### src/rtl/pwqe_sched_pkg.sv
// Shared constants for the pWQE slot scheduler on station-buffer port 1.
// State encodings are plain constants so older netlists keep the same codes.
package pwqe_sched_pkg;

    localparam int STATE_W = 2;

    localparam logic [STATE_W-1:0] ST_IDLE = 2'd0;
    localparam logic [STATE_W-1:0] ST_RD   = 2'd1;
    localparam logic [STATE_W-1:0] ST_CAP  = 2'd2;
    localparam logic [STATE_W-1:0] ST_OUT  = 2'd3;

    // Buffer read data arrives this many cycles after the read enable.
    localparam int RD_LATENCY = 1;

endpackage

### src/rtl/pwqe_rr_picker.sv
// Round-robin picker: rotates elig so ptr sits at bit 0, takes the lowest set
// bit, then rotates the index back.
module pwqe_rr_picker #(
    parameter int PWQE_SLOT_NUM        = 4,
    parameter int PWQE_SLOT_ADDR_WIDTH = 2
) (
    input  logic [PWQE_SLOT_NUM-1:0]        elig,
    input  logic [PWQE_SLOT_ADDR_WIDTH-1:0] ptr,
    output logic [PWQE_SLOT_ADDR_WIDTH-1:0] pick,
    output logic                            any_valid
);

    logic [PWQE_SLOT_NUM-1:0]        rot;
    logic [PWQE_SLOT_ADDR_WIDTH-1:0] offs;

    // Slot count is a power of two, so the index adds wrap on their own.
    always_comb begin
        rot = '0;
        for (int i = 0; i < PWQE_SLOT_NUM; i++) begin
            rot[i] = elig[PWQE_SLOT_ADDR_WIDTH'(i) + ptr];
        end
    end

    always_comb begin
        offs = '0;
        for (int i = PWQE_SLOT_NUM - 1; i >= 0; i--) begin
            if (rot[i]) begin
                offs = PWQE_SLOT_ADDR_WIDTH'(i);
            end
        end
    end

    assign pick      = offs + ptr;
    assign any_valid = |elig;

endmodule

### src/rtl/pwqe_slot_scheduler.sv
// Dispatches occupied, not-yet-issued pWQE slots round-robin from buffer
// port 1 to ib_transport; the issued mask blocks re-dispatch until freed.
//
// state | meaning
// IDLE  | waiting for an enabled pick; read enable/address registered on pick
// RD    | buffer read enable high for one cycle
// CAP   | buffer read data valid; captured into the output register
// OUT   | pWQE offered; held stable until ib_transport is ready
module pwqe_slot_scheduler
    import pwqe_sched_pkg::*;
#(
    parameter int PWQE_SLOT_NUM        = 4,
    parameter int PWQE_SLOT_ADDR_WIDTH = 2,
    parameter int PWQE_BUF_ADDR_WIDTH  = 2,
    parameter int PWQE_BUF_WIDTH       = 512
) (
    input  logic                            clk,
    input  logic                            rst_n,
    input  logic                            i_en,
    input  logic [PWQE_SLOT_NUM-1:0]        i_slot_status,
    input  logic                            i_reset_req,
    input  logic [PWQE_SLOT_ADDR_WIDTH-1:0] i_reset_addr,
    output logic                            o_ren_1,
    output logic                            o_wen_1,
    output logic [PWQE_BUF_ADDR_WIDTH-1:0]  o_addr_1,
    output logic [PWQE_BUF_WIDTH-1:0]       o_din_1,
    input  logic [PWQE_BUF_WIDTH-1:0]       i_dout_1,
    output logic                            o_pwqe_valid,
    output logic [PWQE_BUF_WIDTH-1:0]       o_pwqe_data,
    output logic [PWQE_SLOT_ADDR_WIDTH-1:0] o_pwqe_slot,
    input  logic                            i_pwqe_ready,
    output logic [PWQE_SLOT_NUM-1:0]        o_issued
);

    logic [STATE_W-1:0]              state;
    logic [PWQE_SLOT_ADDR_WIDTH-1:0] sel;
    logic [PWQE_SLOT_ADDR_WIDTH-1:0] ptr;
    logic [PWQE_SLOT_NUM-1:0]        issued;
    logic [PWQE_SLOT_NUM-1:0]        issued_nxt;
    logic [PWQE_SLOT_NUM-1:0]        elig;
    logic [PWQE_SLOT_ADDR_WIDTH-1:0] pick;
    logic                            any_valid;
    logic                            handshake;

    assign elig      = i_slot_status & ~issued;
    assign handshake = (state == ST_OUT) && i_pwqe_ready;

    pwqe_rr_picker #(
        .PWQE_SLOT_NUM        (PWQE_SLOT_NUM),
        .PWQE_SLOT_ADDR_WIDTH (PWQE_SLOT_ADDR_WIDTH)
    ) u_picker (
        .elig      (elig),
        .ptr       (ptr),
        .pick      (pick),
        .any_valid (any_valid)
    );

    // A free and a handshake on the same edge never target the same slot.
    always_comb begin
        issued_nxt = issued;
        if (i_reset_req) begin
            issued_nxt[i_reset_addr] = 1'b0;
        end
        if (handshake) begin
            issued_nxt[sel] = 1'b1;
        end
    end

    always_ff @(posedge clk or negedge rst_n) begin
        if (!rst_n) begin
            state        <= ST_IDLE;
            sel          <= '0;
            ptr          <= '0;
            issued       <= '0;
            o_ren_1      <= 1'b0;
            o_addr_1     <= '0;
            o_pwqe_valid <= 1'b0;
            o_pwqe_data  <= '0;
            o_pwqe_slot  <= '0;
        end else begin
            issued <= issued_nxt;
            case (state)
                ST_IDLE: begin
                    if (i_en && any_valid) begin
                        sel      <= pick;
                        o_ren_1  <= 1'b1;
                        o_addr_1 <= pick;
                        state    <= ST_RD;
                    end
                end
                ST_RD: begin
                    o_ren_1 <= 1'b0;
                    state   <= ST_CAP;
                end
                ST_CAP: begin
                    o_pwqe_data  <= i_dout_1;
                    o_pwqe_slot  <= sel;
                    o_pwqe_valid <= 1'b1;
                    state        <= ST_OUT;
                end
                ST_OUT: begin
                    if (i_pwqe_ready) begin
                        ptr          <= sel + 1'b1;
                        o_pwqe_valid <= 1'b0;
                        state        <= ST_IDLE;
                    end
                end
                default: state <= ST_IDLE;
            endcase
        end
    end

    assign o_issued = issued;
    assign o_wen_1  = 1'b0;
    assign o_din_1  = '0;

endmodule

### config.mk
export PLATFORM = ihp-sg13g2
export DESIGN_NAME = pwqe_slot_scheduler
export DESIGN_NICKNAME = d
export VERILOG_FILES = /design/src/rtl/pwqe_sched_pkg.sv /design/src/rtl/pwqe_rr_picker.sv /design/src/rtl/pwqe_slot_scheduler.sv
export SDC_FILE = /design/constraint.sdc
export NUM_CORES = 1
export LEC_CHECK = 0
export BUFFER_PORTS_ARGS = -buffer_cell sg13g2_buf_2
export CORE_AREA = 24 24 514 517
export DETAILED_ROUTE_END_ITERATION = 12
export DIE_AREA = 0 0 538 541
export GPL_TIMING_DRIVEN = 0
export SETUP_SLACK_MARGIN = 0.1
export SLEW_MARGIN = 20
export SYNTH_ARGS = -nofsm -noshare
export SYNTH_HDL_FRONTEND = slang
export SYNTH_SLANG_ARGS = --single-unit
### constraint.sdc
create_clock -name clk -period 1.3 [get_ports clk]
set_input_delay 0 -clock clk [delete_from_list [all_inputs] [get_ports clk]]
set_output_delay 0 -clock clk [all_outputs]
set_load 0.02 [all_outputs]
## Yosys cells after proc, flatten, opt, wreduce, memory -nomap -nowiden

Cells that the tools add are included.

| operators by class | value |
|---|---|
| $add $sub $neg | 5 |
| magnitude comparators | 8 |
| equal/unequal tests | 5 |
| multiplexer cells | 25 |
| bitwise logic cells | 5 |
| reduce and logical (&&, ||, !) cells | 13 |

Operators by type and width:

| kind | count |
|---|---|
| $lt A2 B3 Y1 const B | 6 |
| $mux W2 | 6 |
| $reduce_and A2 Y1 | 5 |
| $and A4 B4 Y4 | 2 |
| $bmux W1 S2 | 4 |
| $mux W1 | 8 |
| $mux W4 | 2 |
| $not A4 Y4 | 2 |
| $pmux W2 S4 | 1 |
| $add A2 B2 Y2 const A | 2 |
| $demux W1 S2 | 2 |
| $eq A2 B2 Y1 const B | 2 |
| $ge A2 B1 Y1 const B | 2 |
| $logic_and A1 B1 Y1 | 4 |
| $ne A2 B2 Y1 const B | 2 |
| $or A4 B4 Y4 | 1 |
| $pmux W1 S2 | 2 |
| $reduce_bool A2 Y1 | 2 |
| $reduce_or A4 Y1 | 1 |
| $add A1 B2 Y2 const A | 1 |
| $add A2 B1 Y2 const B | 1 |
| $add A2 B2 Y2 | 1 |
| $eq A2 B1 Y1 const B | 1 |
| $logic_not A2 Y1 | 1 |

| word-level totals | value |
|---|---|
| bits in registers | 526 |
| bits of input ports | 523 |
| output and inout bits | 1035 |
| word-level logic and storage cells | 69 |

## Logic depth before layout (Yosys ltp)

Gate-level depths: netlist of run 1.

| depth | value |
|---|---|
| depth in word-level cells | 9 |
| depth in mapped cells | 8 |
| mapped depth without buffers | 5 |

## Modules after synthesis

From an unflattened synthesis of run 1, not the netlist that was laid out.

| second synthesis, totals | value |
|---|---|
| cell total of the unflattened synthesis | 1672 |
| area total of the unflattened synthesis | 41308.4 sq um |

Modules (own cells, without submodules):

| module | instances | cells an instance | area each (sq um) | seq. area each (sq um) |
|---|---|---|---|---|
| pwqe_slot_scheduler | 1 | 1655 | 41139.7 | 25768.1 |
| pwqe_rr_picker | 1 | 17 | 168.7 | 0.0 |

## Worst setup path before layout of run 1

No wires, ideal clock.

| timing | value |
|---|---|
| path kind | register to register |
| from | register state[1] |
| to | register o_pwqe_data[100] |
| setup time | 0.122 ns |
| data arrival time | 0.853 ns |
| required time | 1.178 ns |
| slack | 0.325 ns |
| stages on the path, launching flop included | 8 |
| buffers on the path | 5 |
| clock period less this slack | 0.975 ns |
| cells stage by stage | dfrbpq_1 -> buf_8 -> nor2b_2 -> buf_8 -> buf_16 -> buf_16 -> buf_16 -> mux2_1 |

| on the way | value |
|---|---|
| longest elaborated chain between the ends | 1 |

RTL lines:

| what | line | RTL |
|---|---|---|
| start, declared | pwqe_slot_scheduler.sv:35 | `logic [STATE_W-1:0] state;` |
| start signal, assigned | pwqe_slot_scheduler.sv:71 | `state <= ST_IDLE;` |
| start signal, assigned | pwqe_slot_scheduler.sv:88 | `state <= ST_RD;` |
| start signal, assigned | pwqe_slot_scheduler.sv:93 | `state <= ST_CAP;` |
| $eq A2 B2 Y1 | pwqe_slot_scheduler.sv:82 | `case (state)` |
| end signal, assigned | pwqe_slot_scheduler.sv:96 | `o_pwqe_data <= i_dout_1;` |
| end, declared | pwqe_slot_scheduler.sv:29 | `output logic [PWQE_BUF_WIDTH-1:0] o_pwqe_data,` |

Every way passes these cells.
A chain may end at the register's enable or synchronous reset.

## Worst setup path in the final report of run 1

| timing | value |
|---|---|
| from | register state[1] |
| to | register o_pwqe_data[423] |

The elaborated chain is that of the path after synthesis.

==> flow_metrics.py, run 1 <==
metrics = {
    "hold_path": {
        "holdCritStartpoint": "i_slot_status[0]",
        "hp-class": "primary input to register",
    },
    "power_and_ir_drop": {
        "share_seq_of_total_power_pct": 40.2,
        "switching_power_mw": 27.1,
        "powerDensity_nw_per_um2": 1260,
        "p_int_mw": 64.6,
        "p_total_mw": 91.7,
        "clockPowerShare_pct": 17.9,
        "comb_power_share_pct": 41.9,
        "vdd_ir_drop_max_mv": 19.2,
        "p_sw_share_pct": 29.5,
        "power.leakage_nw": 11200,
    },
    "sta": {
        "final-max-slew-violation-count": 0,
        "tightest_slew_ns": 0.291,
        "maxSlewHeadroom_pct": 88.4,
        "fin_crit_sh_pct": 104,
        "setup_ws_ns": -0.0532,
        "skew_ns": 0.0143,
        "hold_viol": 0,
        "fin_crit_ns": 1.35,
        "fanout_violations": 1,
        "setup_viol": 35,
        "rsz0062_at_grt": "yes",
        "fmax_mhz": 739,
    },
    "clocking": {
        "cts_tree": "built",
        "cts_sinks": 526,
        "cts_root_buf": "buf_16",
        "ctsLongestPathBuffers": 3,
        "htreeDepth": 4,
        "cts_made_buffers": 83,
        "clk_pin_slew_worst_paths_ns": 0.03,
        "insertion_delay_ns": 0.35,
    },
    "drt": {
        "drc": 0,
        "wl_per_cell_um": 51.8,
        "firstDrtPassIters": 4,
        "wl_um": 211000,
        "drtIter0Drc": 1604,
        "ant_nets": 0,
        "via_per_inst": 5.10,
        "via_count": 20800,
    },
    "setup_path": {
        "path_max_fanout": 8,
        "worstPathArrival_ns": 1.58,
        "timing.rr.start": "state[1]$_DFFE_PN0P_",
        "critPathKind": "register to register",
        "cp.required_ns": 1.53,
        "startpoint_type": "register",
        "crit_start": "state[1]$_DFFE_PN0P_",
        "endpoint_kind": "register",
    },
    "floorplan": {
        "taps": 0,
        "dieArea_sq_um": 291000,
        "ios": 1558,
        "fp-row-count": 129,
        "chipWidth_um": 538,
        "die_h_um": 541,
        "core_area_sq_um": 239000,
        "start_util_pct": 17.4,
    },
    "placement": {
        "place_inst": 3383,
        "port_buffers": 1044,
        "placed_cell_area_sq_um": 55900,
        "hpwl_um": 172000,
        "gp_congestion": 0.719,
    },
    "synthesis": {
        "yosysSeqAreaShare_pct": 61.9,
        "yosysTopAreaCellShare_pct": 61.9,
        "ys_ff_latch": 526,
        "synth_area_sq_um": 41700,
        "yosys_warnings": 1,
        "avgSynthCellArea_sq_um": 24.8,
        "synth.area.top_cells": "dfrbpq_1, mux2_1, buf_1",
        "synthCells": 1677,
        "synth.distinct_cells": 26,
        "synth-main-ff-cell": "dfrbpq_1",
        "synth_top_cell_by_area": "dfrbpq_1",
    },
    "final_layout": {
        "area_growth_syn_to_layout_pct": 74.2,
        "final_area_sq_um": 72600,
        "num-nets-final": 4579,
        "layout-drive-gt1-share_pct": 32.6,
        "stdcell_count": 4074,
    },
    "grt": {
        "grt_pass1_vias": 22100,
        "grt_overflow": 0,
        "grt_usage_pct": 8.95,
        "antenna_found_initial": 17,
        "grt_max_degree": 17,
        "grt_pass1_wl_um": 266000,
    },
    "job": {
        "drv_cap": 0,
    },
    "status": {
        "status": "finished with violations",
        "failed_checks": "max-fanout violations, negative setup slack",
    },
}
[routing by layer]
metal   share of wire [%]  up-vias  global-route usage [%]  wire, um
Metal2                 49    10100                    20.5    104000
Metal5               0.55        -                   0.122      1160
Metal3                 46      740                    14.9     97600
Metal1                  -     9872                       -         -
Metal4                4.0       72                   0.810      8430
[synthesized netlist by cell type (2+ instances only)]
library cell / instances
nand2b_1: 7
nor2_1: 7
inv_1: 11
buf_1: 514
o21ai_1: 13
nor2b_2: 2
dfrbpq_1: 526
buf_8: 19
nand3_1: 3
mux2_1: 515
buf_16: 40
nand2_1: 3
a21oi_1: 4
[critical path, cell delays in order (launching register included)]
cell	delay, ns
dfrbpq_1	0.18
buf_8	0.07
nor2b_2	0.11
buf_8	0.09
buf_16	0.06
buf_16	0.08
buf_1	0.11
buf_16	0.09
buf_16	0.08
buf_16	0.07
buf_8	0.09
mux2_1	0.18
[through the flow]
step / util (%) / hold WS [ns] / setup slack, ns / setup TNS [ns]
6_report: 30.4 / 0.135 / -0.0532 / -0.771
5_1_grt: 30.4 / 0.0632 / -0.0919 / -7.17
4_1_cts: 30.0 / 0.0200 / -0.0280 / -0.481
3_5_place_dp: 23.4 / 0.190 / -1.68 / -569.71
3_3_place_gp: 23.0 / 0.188 / -5.88 / -2735.38
2_1_floorplan: - / 0.0970 / 0.325 / 0
[final timing paths]
kind	to	slack, ns	cells after the start
max	o_pwqe_data[423]$_DFFE_PN0P_	-0.05	11
min	sel[1]$_DFFE_PN0P_	0.13	5
max reg2reg	o_pwqe_data[423]$_DFFE_PN0P_	-0.05	11
min reg2reg	o_pwqe_data[60]$_DFFE_PN0P_	0.31	1
max in group asynchronous	o_pwqe_data[114]$_DFFE_PN0P_	0.11	6
min in group asynchronous	o_pwqe_data[349]$_DFFE_PN0P_	0.22	3
[final cells by class]
type | count | area (sq um)
fillers | 15000 | 166000
flip-flops and latches | 526 | 25800
repair buffers | 1782 | 22700
multi-input cells | 564 | 9810
plain buffers | 575 | 6020
clock buffers | 97 | 4400
tie cells | 513 | 3720
inverters | 11 | 59.9
diodes | 5 | 27.2
clock inverters | 1 | 7.26
[repair_timing]
item	4_1_cts	5_1_grt
hold buffers	523	0
setup endpoints to repair	566	434
pin swaps	0	1
gates resized for setup	236	60
endpoints found under the hold margin	524	0
setup buffers	44	21
[power by group through the flow]
stage | Sequential, mW | Combinational (mW) | Clock [mW]
6_report | 36.9 | 38.5 | 16.4
4_1_cts | 36.5 | 36.6 | 16.3
3_3_place_gp | 37.1 | 30.6 | 0
3_5_place_dp | 36.5 | 31.7 | 0
5_1_grt | 37.4 | 40.3 | 17.1
2_1_floorplan | 40.2 | 13.4 | 0
[state kept, by name (all words and copies together), names as in the netlist]
signal / count
o_pwqe_data: 512
sel: 2
state: 2
o_issued: 4
o_pwqe_valid: 1
ptr: 2
o_ren_1: 1
o_pwqe_slot: 2
[cell families after synthesis]
group / Yosys count / synth area share [%]
buf+inv: 586 / 14.6
other cells: 1 / 0.0174
compound gates: 19 / 0.427
flops: 526 / 61.9
xor+xnor: 1 / 0.0348
mux: 515 / 22.4
simple gates: 29 / 0.649
[layout by cell type, fill, tap and decap left out, types with 2 or more instances in the layout]
cell	count
nand2_1	3
nor2_1	7
dfrbpq_1	526
o21ai_1	13
inv_1	11
buf_16	205
nand2b_1	7
mux2_1	515
tielo	513
antennanp	5
buf_4	10
nor2b_2	2
buf_1	609
dlygate4sd3_1	523
buf_2	1058
nand3_1	3
buf_8	49
a21oi_1	4
Power figures use the tool's default switching activity.
==> run 2: changes to the inputs <==
==> constraint.sdc (replaced) <==
create_clock -name clk -period 1.7 [get_ports clk]
set_input_delay 0 -clock clk [delete_from_list [all_inputs] [get_ports clk]]
set_output_delay 0 -clock clk [all_outputs]
set_load 0.02 [all_outputs]
==> run 2 against run 1 <==
- the flow finishes with violations (max-fanout violations)
- flip-flop and latch count stayed put
- core utilization is 0.67 points lower
- cell count is 1.1% higher
- routed wire length is 2.5% higher
- critical path depth is 3 lower
- combinational power is 33% lower
- worst hold slack worse by 0.0043 ns
- sequential power is 23% lower
- first-iteration DRC count is 9.6% higher
- total power is 27% lower
- non-clock buffer count is 46 higher
- via count is 2.6% higher
- critical path type is now primary input to asynchronous set/reset pin
- largest cell class unchanged
- largest power group is now sequential cells
==> flow_metrics.py, run 2 (same netlist as run 1, synthesis figures left out) <==
metrics = {
    "sta": {
        "hold_ws_ns": 0.130,
        "rsz0062_at_grt": "yes",
        "fin_crit_ns": 1.68,
        "fin_crit_sh_pct": 98.9,
        "fmax_mhz": 595,
        "setup_viol": 0,
        "tns_ns": 0,
        "tightest_slew_ns": 0.325,
        "skew_ns": 0.0139,
        "fanout_violations": 1,
        "hold_viol": 0,
        "final-max-slew-violation-count": 0,
        "maxSlewHeadroom_pct": 87.1,
    },
    "final_layout": {
        "num-nets-final": 4625,
        "final_common_cell": "buf_2",
        "fill_cells": 15000,
        "layout-drive-gt1-share_pct": 30.1,
        "mostFrequentLayoutCells": "buf_2, buf_1, dlygate4sd3_1",
        "multi_input_area_sq_um": 9810,
        "largest_reg_flops": 512,
        "stdcell_count": 4119,
        "area_growth_syn_to_layout_pct": 70.3,
        "regMostFlops": "o_pwqe_data",
        "regArea_sq_um": 25800,
    },
    "power_and_ir_drop": {
        "powerDensity_nw_per_um2": 939,
        "vdd_ir_drop_max_mv": 15.5,
        "power.leakage_nw": 11300,
    },
    "clocking": {
        "cts_root_buf": "buf_16",
        "clk_pin_slew_worst_paths_ns": 0.03,
        "cts_sinks": 526,
        "ctsLongestPathBuffers": 3,
        "cts_made_buffers": 83,
        "insertion_delay_ns": 0.36,
        "htreeDepth": 4,
        "cts_tree": "built",
    },
    "drt": {
        "drc": 0,
        "wl_metal4_um": 11300,
        "wl_per_cell_um": 52.5,
        "metal2Wirelength_um": 105000,
        "via_per_inst": 5.18,
        "dr_wl_metal3_um": 98400,
        "via_count": 21300,
        "ant_nets": 0,
        "drtIter0Drc": 1758,
        "wl_um": 216000,
        "firstDrtPassIters": 5,
    },
    "floorplan": {
        "die_h_um": 541,
        "taps": 0,
        "ios": 1558,
        "dieArea_sq_um": 291000,
        "fp-row-count": 129,
        "core_area_sq_um": 239000,
        "start_util_pct": 17.4,
        "chipWidth_um": 538,
    },
    "setup_path": {
        "worstPathArrival_ns": 1.84,
        "cp.required_ns": 1.86,
        "path_max_fanout": 8,
        "reg2reg_depth": 10,
        "critPathKind": "primary input to asynchronous set/reset pin",
        "startpoint_type": "primary input",
        "endpoint_kind": "asynchronous set/reset pin",
    },
    "placement": {
        "hpwl_um": 172000,
        "gp_congestion": 0.719,
        "port_buffers": 1044,
        "place_inst": 3383,
    },
    "hold_path": {
        "hp-class": "primary input to register",
        "holdPathStages": 5,
    },
    "grt": {
        "grt_max_degree": 17,
        "grt-busiest-layer": "Metal2",
        "grt_overflow": 0,
        "metal4_usage_pct": 0.612,
        "grt_usage_pct": 8.86,
        "antenna_found_initial": 18,
        "grt_pass1_wl_um": 263000,
        "gr-usage-metal3_pct": 14.8,
        "grt_pass1_vias": 21900,
        "metal2_usage_pct": 20.3,
    },
    "job": {
        "drv_cap": 0,
    },
    "status": {
        "status": "finished with violations",
        "failed_checks": "max-fanout violations",
    },
}
## run 2: power by group
part | internal, mW | total [mW] | switching, mW
registers | 25.5 | 28.3 | 2.81
logic | 12.5 | 25.7 | 13.3
clock network | 8.28 | 12.6 | 4.29
total | 46.2 | 66.6 | 20.4
## run 2: path summary, 6_finish.rpt
kind                                                end                        start  slack, ns
setup / recovery           o_pwqe_data[367]$_DFFE_PN0P_                        rst_n       0.02
hold / removal                      o_ren_1$_DFFE_PN0P_             i_slot_status[2]       0.13
setup reg to reg           o_pwqe_data[321]$_DFFE_PN0P_         state[1]$_DFFE_PN0P_       0.09
hold reg to reg             o_pwqe_data[60]$_DFFE_PN0P_  o_pwqe_data[60]$_DFFE_PN0P_       0.31
max in group clk           o_pwqe_data[321]$_DFFE_PN0P_         state[1]$_DFFE_PN0P_       0.09
min in group asynchronous  o_pwqe_data[334]$_DFFE_PN0P_                        rst_n       0.33
## run 2: metal layers
| layer | vias to the layer above | part of all wire [%] |
|---|---|---|
| Metal5 | - | 0.63 |
| Metal4 | 70 | 5.2 |
| Metal1 | 9952 | - |
| Metal2 | 10500 | 49 |
| Metal3 | 845 | 45 |
## run 2: area by class of cell
type                       instances  share of cell area [%]
timing repair buffer            1828                    29.8
sequential                       526                    36.3
antenna                            4                  0.0307
clock inverter                     1                  0.0102
tie                              513                    5.25
inverter                          11                  0.0844
clock buffer                      97                    6.20
multi-input combinational        564                    13.8
buffer                           575                    8.48
## run 2: through the flow
step	area [sq um]	setup WS, ns	util (%)	power [mW]
finish	71000	0.0179	29.7	66.6
global route	70900	-0.0176	29.7	68.8
CTS	69000	0.101	28.9	65.4
detailed placement	55900	-1.28	23.4	52.2
global placement	54800	-5.48	23.0	51.7
floorplan	45400	0.725	-	41.0
## run 2: critical path: stages
cell and delay [ns]:
buf_2 0.15, buf_1 0.21, buf_1 0.22, buf_1 0.27
buf_1 0.21, buf_1 0.25, buf_1 0.26, buf_1 0.27
## run 2: what timing repair did
item / 4_1_cts / 5_1_grt
setup buffers: 0 / 3
endpoints found under the hold margin: 524 / 107
endpoints found under the setup margin: 467 / 125
hold buffers: 524 / 107
gates resized for setup: 38 / 16
==> run 3: changes to the inputs <==
--- a/config.mk
+++ b/config.mk
@@ -6,11 +6,12 @@
 export NUM_CORES = 1
 export LEC_CHECK = 0
 export BUFFER_PORTS_ARGS = -buffer_cell sg13g2_buf_2
-export CORE_AREA = 24 24 514 517
+export CORE_AREA = 24 24 503 506
 export DETAILED_ROUTE_END_ITERATION = 12
-export DIE_AREA = 0 0 538 541
+export DIE_AREA = 0 0 527 530
 export GPL_TIMING_DRIVEN = 0
 export SETUP_SLACK_MARGIN = 0.1
+export SKIP_LAST_GASP = 1
 export SLEW_MARGIN = 20
 export SYNTH_ARGS = -nofsm -noshare
 export SYNTH_HDL_FRONTEND = slang
==> run 3 against run 2 <==
- the run still ends with max-fanout violations unresolved
- sequential power barely moved
- core utilization increased by 0.58 points
- critical path type is now register to register
- clock power hardly changed
- non-clock buffer count shrank 111
- design area fell by 2.7%
- sequential share of layout area rose by 0.99 points
- largest power group unchanged
- flip-flop and latch count unchanged
==> flow_metrics.py, run 3 (same netlist as run 1, synthesis figures left out) <==
metrics = {
    "setup_path": {
        "cpLargestDelayFamily": "buffers and inverters",
        "worstPathArrival_ns": 1.76,
        "timing.rr.start": "state[1]$_DFFE_PN0P_",
        "crit_start": "state[1]$_DFFE_PN0P_",
        "crit_path_top_delay_cell": "mux2_1",
        "path_max_fanout": 8,
        "cp.required_ns": 1.93,
        "cpPeakStageDelay_ns": 0.22,
        "path_buf_inv": 8,
        "startpoint_type": "register",
        "worstPathCellList": "buf_8, nor2b_2, buf_8, buf_16, buf_8, buf_16, buf_4, buf_16, buf_2, mux2_1",
        "endpoint_kind": "register",
        "critPathKind": "register to register",
    },
    "sta": {
        "skew_ns": 0.0243,
        "final-max-slew-violation-count": 0,
        "rsz0062_at_grt": "no",
        "fin_crit_ns": 1.54,
        "maxSlewHeadroom_pct": 86.5,
        "setup_viol": 0,
        "fanout_violations": 1,
        "fin_crit_sh_pct": 90.3,
        "tightest_slew_ns": 0.338,
        "hold_viol": 0,
        "fmax_mhz": 651,
        "hold_ws_ns": 0.0903,
    },
    "grt": {
        "grt_pass1_vias": 21600,
        "antenna_found_initial": 14,
        "grt_usage_pct": 9.68,
        "grt_overflow": 0,
        "grt_max_degree": 17,
        "grt_pass1_wl_um": 272000,
    },
    "power_and_ir_drop": {
        "power.leakage_nw": 10600,
        "comb_power_share_pct": 39.0,
        "share_seq_of_total_power_pct": 42.1,
        "vdd_ir_drop_max_mv": 12.3,
        "powerDensity_nw_per_um2": 963,
        "switching_power_mw": 20.5,
        "clockPowerShare_pct": 18.9,
        "p_int_mw": 46.0,
        "p_sw_share_pct": 30.9,
    },
    "drt": {
        "drc": 0,
        "firstDrtPassIters": 5,
        "via_count": 20200,
        "ant_nets": 0,
        "wl_per_cell_um": 54.2,
        "wl_um": 217000,
        "drtIter0Drc": 1281,
        "via_per_inst": 5.05,
    },
    "clocking": {
        "cts_root_buf": "buf_16",
        "cts_tree": "built",
        "cts_sinks": 526,
        "htreeDepth": 4,
        "cts_made_buffers": 83,
        "ctsLongestPathBuffers": 3,
        "clk_pin_slew_worst_paths_ns": 0.03,
        "insertion_delay_ns": 0.36,
    },
    "final_layout": {
        "area_growth_syn_to_layout_pct": 65.8,
        "largest_reg_flops": 512,
        "num-nets-final": 4514,
        "fill_cells": 14500,
        "final_common_cell": "buf_2",
        "layout-drive-gt1-share_pct": 31.0,
        "mostFrequentLayoutCells": "buf_2, buf_1, dfrbpq_1",
        "regMostFlops": "o_pwqe_data",
        "stdcell_count": 4008,
    },
    "floorplan": {
        "fp-row-count": 126,
        "die_h_um": 530,
        "ios": 1558,
        "core_area_sq_um": 228000,
        "dieArea_sq_um": 279000,
        "taps": 0,
        "chipWidth_um": 527,
        "start_util_pct": 18.3,
    },
    "status": {
        "status": "finished with violations",
        "failed_checks": "max-fanout violations",
    },
    "hold_path": {
        "hp-class": "primary input to register",
        "holdCritStartpoint": "i_slot_status[3]",
    },
    "placement": {
        "hpwl_um": 183000,
        "place_inst": 3385,
        "gp_congestion": 0.704,
        "port_buffers": 1044,
    },
    "job": {
        "drv_cap": 0,
    },
}
==> run 3: layout make-up <==
type                            count  area, sq um  area share [%]
Sequential cell                   526        25800            37.3
Timing Repair Buffer             1717        19300            27.9
Multi-Input combinational cell    564         9810            14.2
Buffer                            575         6020            8.71
Clock buffer                       97         4400            6.37
Tie cell                          513         3720            5.39
Inverter                           11         59.9          0.0867
Antenna cell                        4         21.8          0.0315
Clock inverter                      1         7.26          0.0105
==> run 3: final timing paths <==
kind | to | slack [ns] | cells past startpoint
min in group asynchronous | o_pwqe_data[90]$_DFFE_PN0P_ | 0.29 | 3
setup / recovery | o_pwqe_data[392]$_DFFE_PN0P_ | 0.16 | 10
setup reg to reg | o_pwqe_data[392]$_DFFE_PN0P_ | 0.16 | 10
hold / removal | sel[0]$_DFFE_PN0P_ | 0.09 | 6
hold reg to reg | o_pwqe_data[277]$_DFFE_PN0P_ | 0.31 | 1
max in group asynchronous | o_pwqe_data[288]$_DFFE_PN0P_ | 0.35 | 7
==> run 3: repair_timing <==
item | 4_1_cts | 5_1_grt
resized for setup | 34 | 17
hold endpoints to repair | 522 | 0
hold buffers | 521 | 0
setup buffers | 0 | 0
endpoints found under the setup margin | 452 | 168
==> run 3: worst min-delay path, delay by kind of cell <==
family / cells / cell delay, ns
compound gates: 2 / 0.13
simple gates: 3 / 0.21
buf+inv: 1 / 0.06
==> run 3: power groups by stage <==
stage	sequential, mW	clock (mW)	combinational (mW)
5_1_grt	28.5	13.1	27.5
6_report	28.0	12.6	25.9
3_5_place_dp	27.9	0	25.2
3_3_place_gp	28.2	0	24.3
4_1_cts	27.9	12.6	25.8
2_1_floorplan	30.8	0	10.2
==> run 3: per-layer routing <==
metal   global-route usage [%]  vias to the layer above  routed length [um]
Metal4                   0.429                       32                5070
Metal1                       -                     9736                   -
Metal3                    18.7                      583              116000
Metal5                       0                        -                 291
Metal2                    19.6                     9891               95900
==> run 3: metrics by stage <==
| step | area (sq um) | setup slack [ns] | setup TNS (ns) | util [%] | total power [mW] |
|---|---|---|---|---|---|
| global placement | 54800 | -5.60 | -2581.64 | 24.1 | 52.6 |
| global route | 69100 | 0.104 | 0 | 30.3 | 69.1 |
| CTS | 69000 | 0.0840 | 0 | 30.3 | 66.3 |
| detailed placement | 55900 | -1.39 | -332.21 | 24.5 | 53.0 |
| finish | 69100 | 0.164 | 0 | 30.3 | 66.5 |
| floorplan | 45400 | 0.725 | 0 | - | 41.0 |
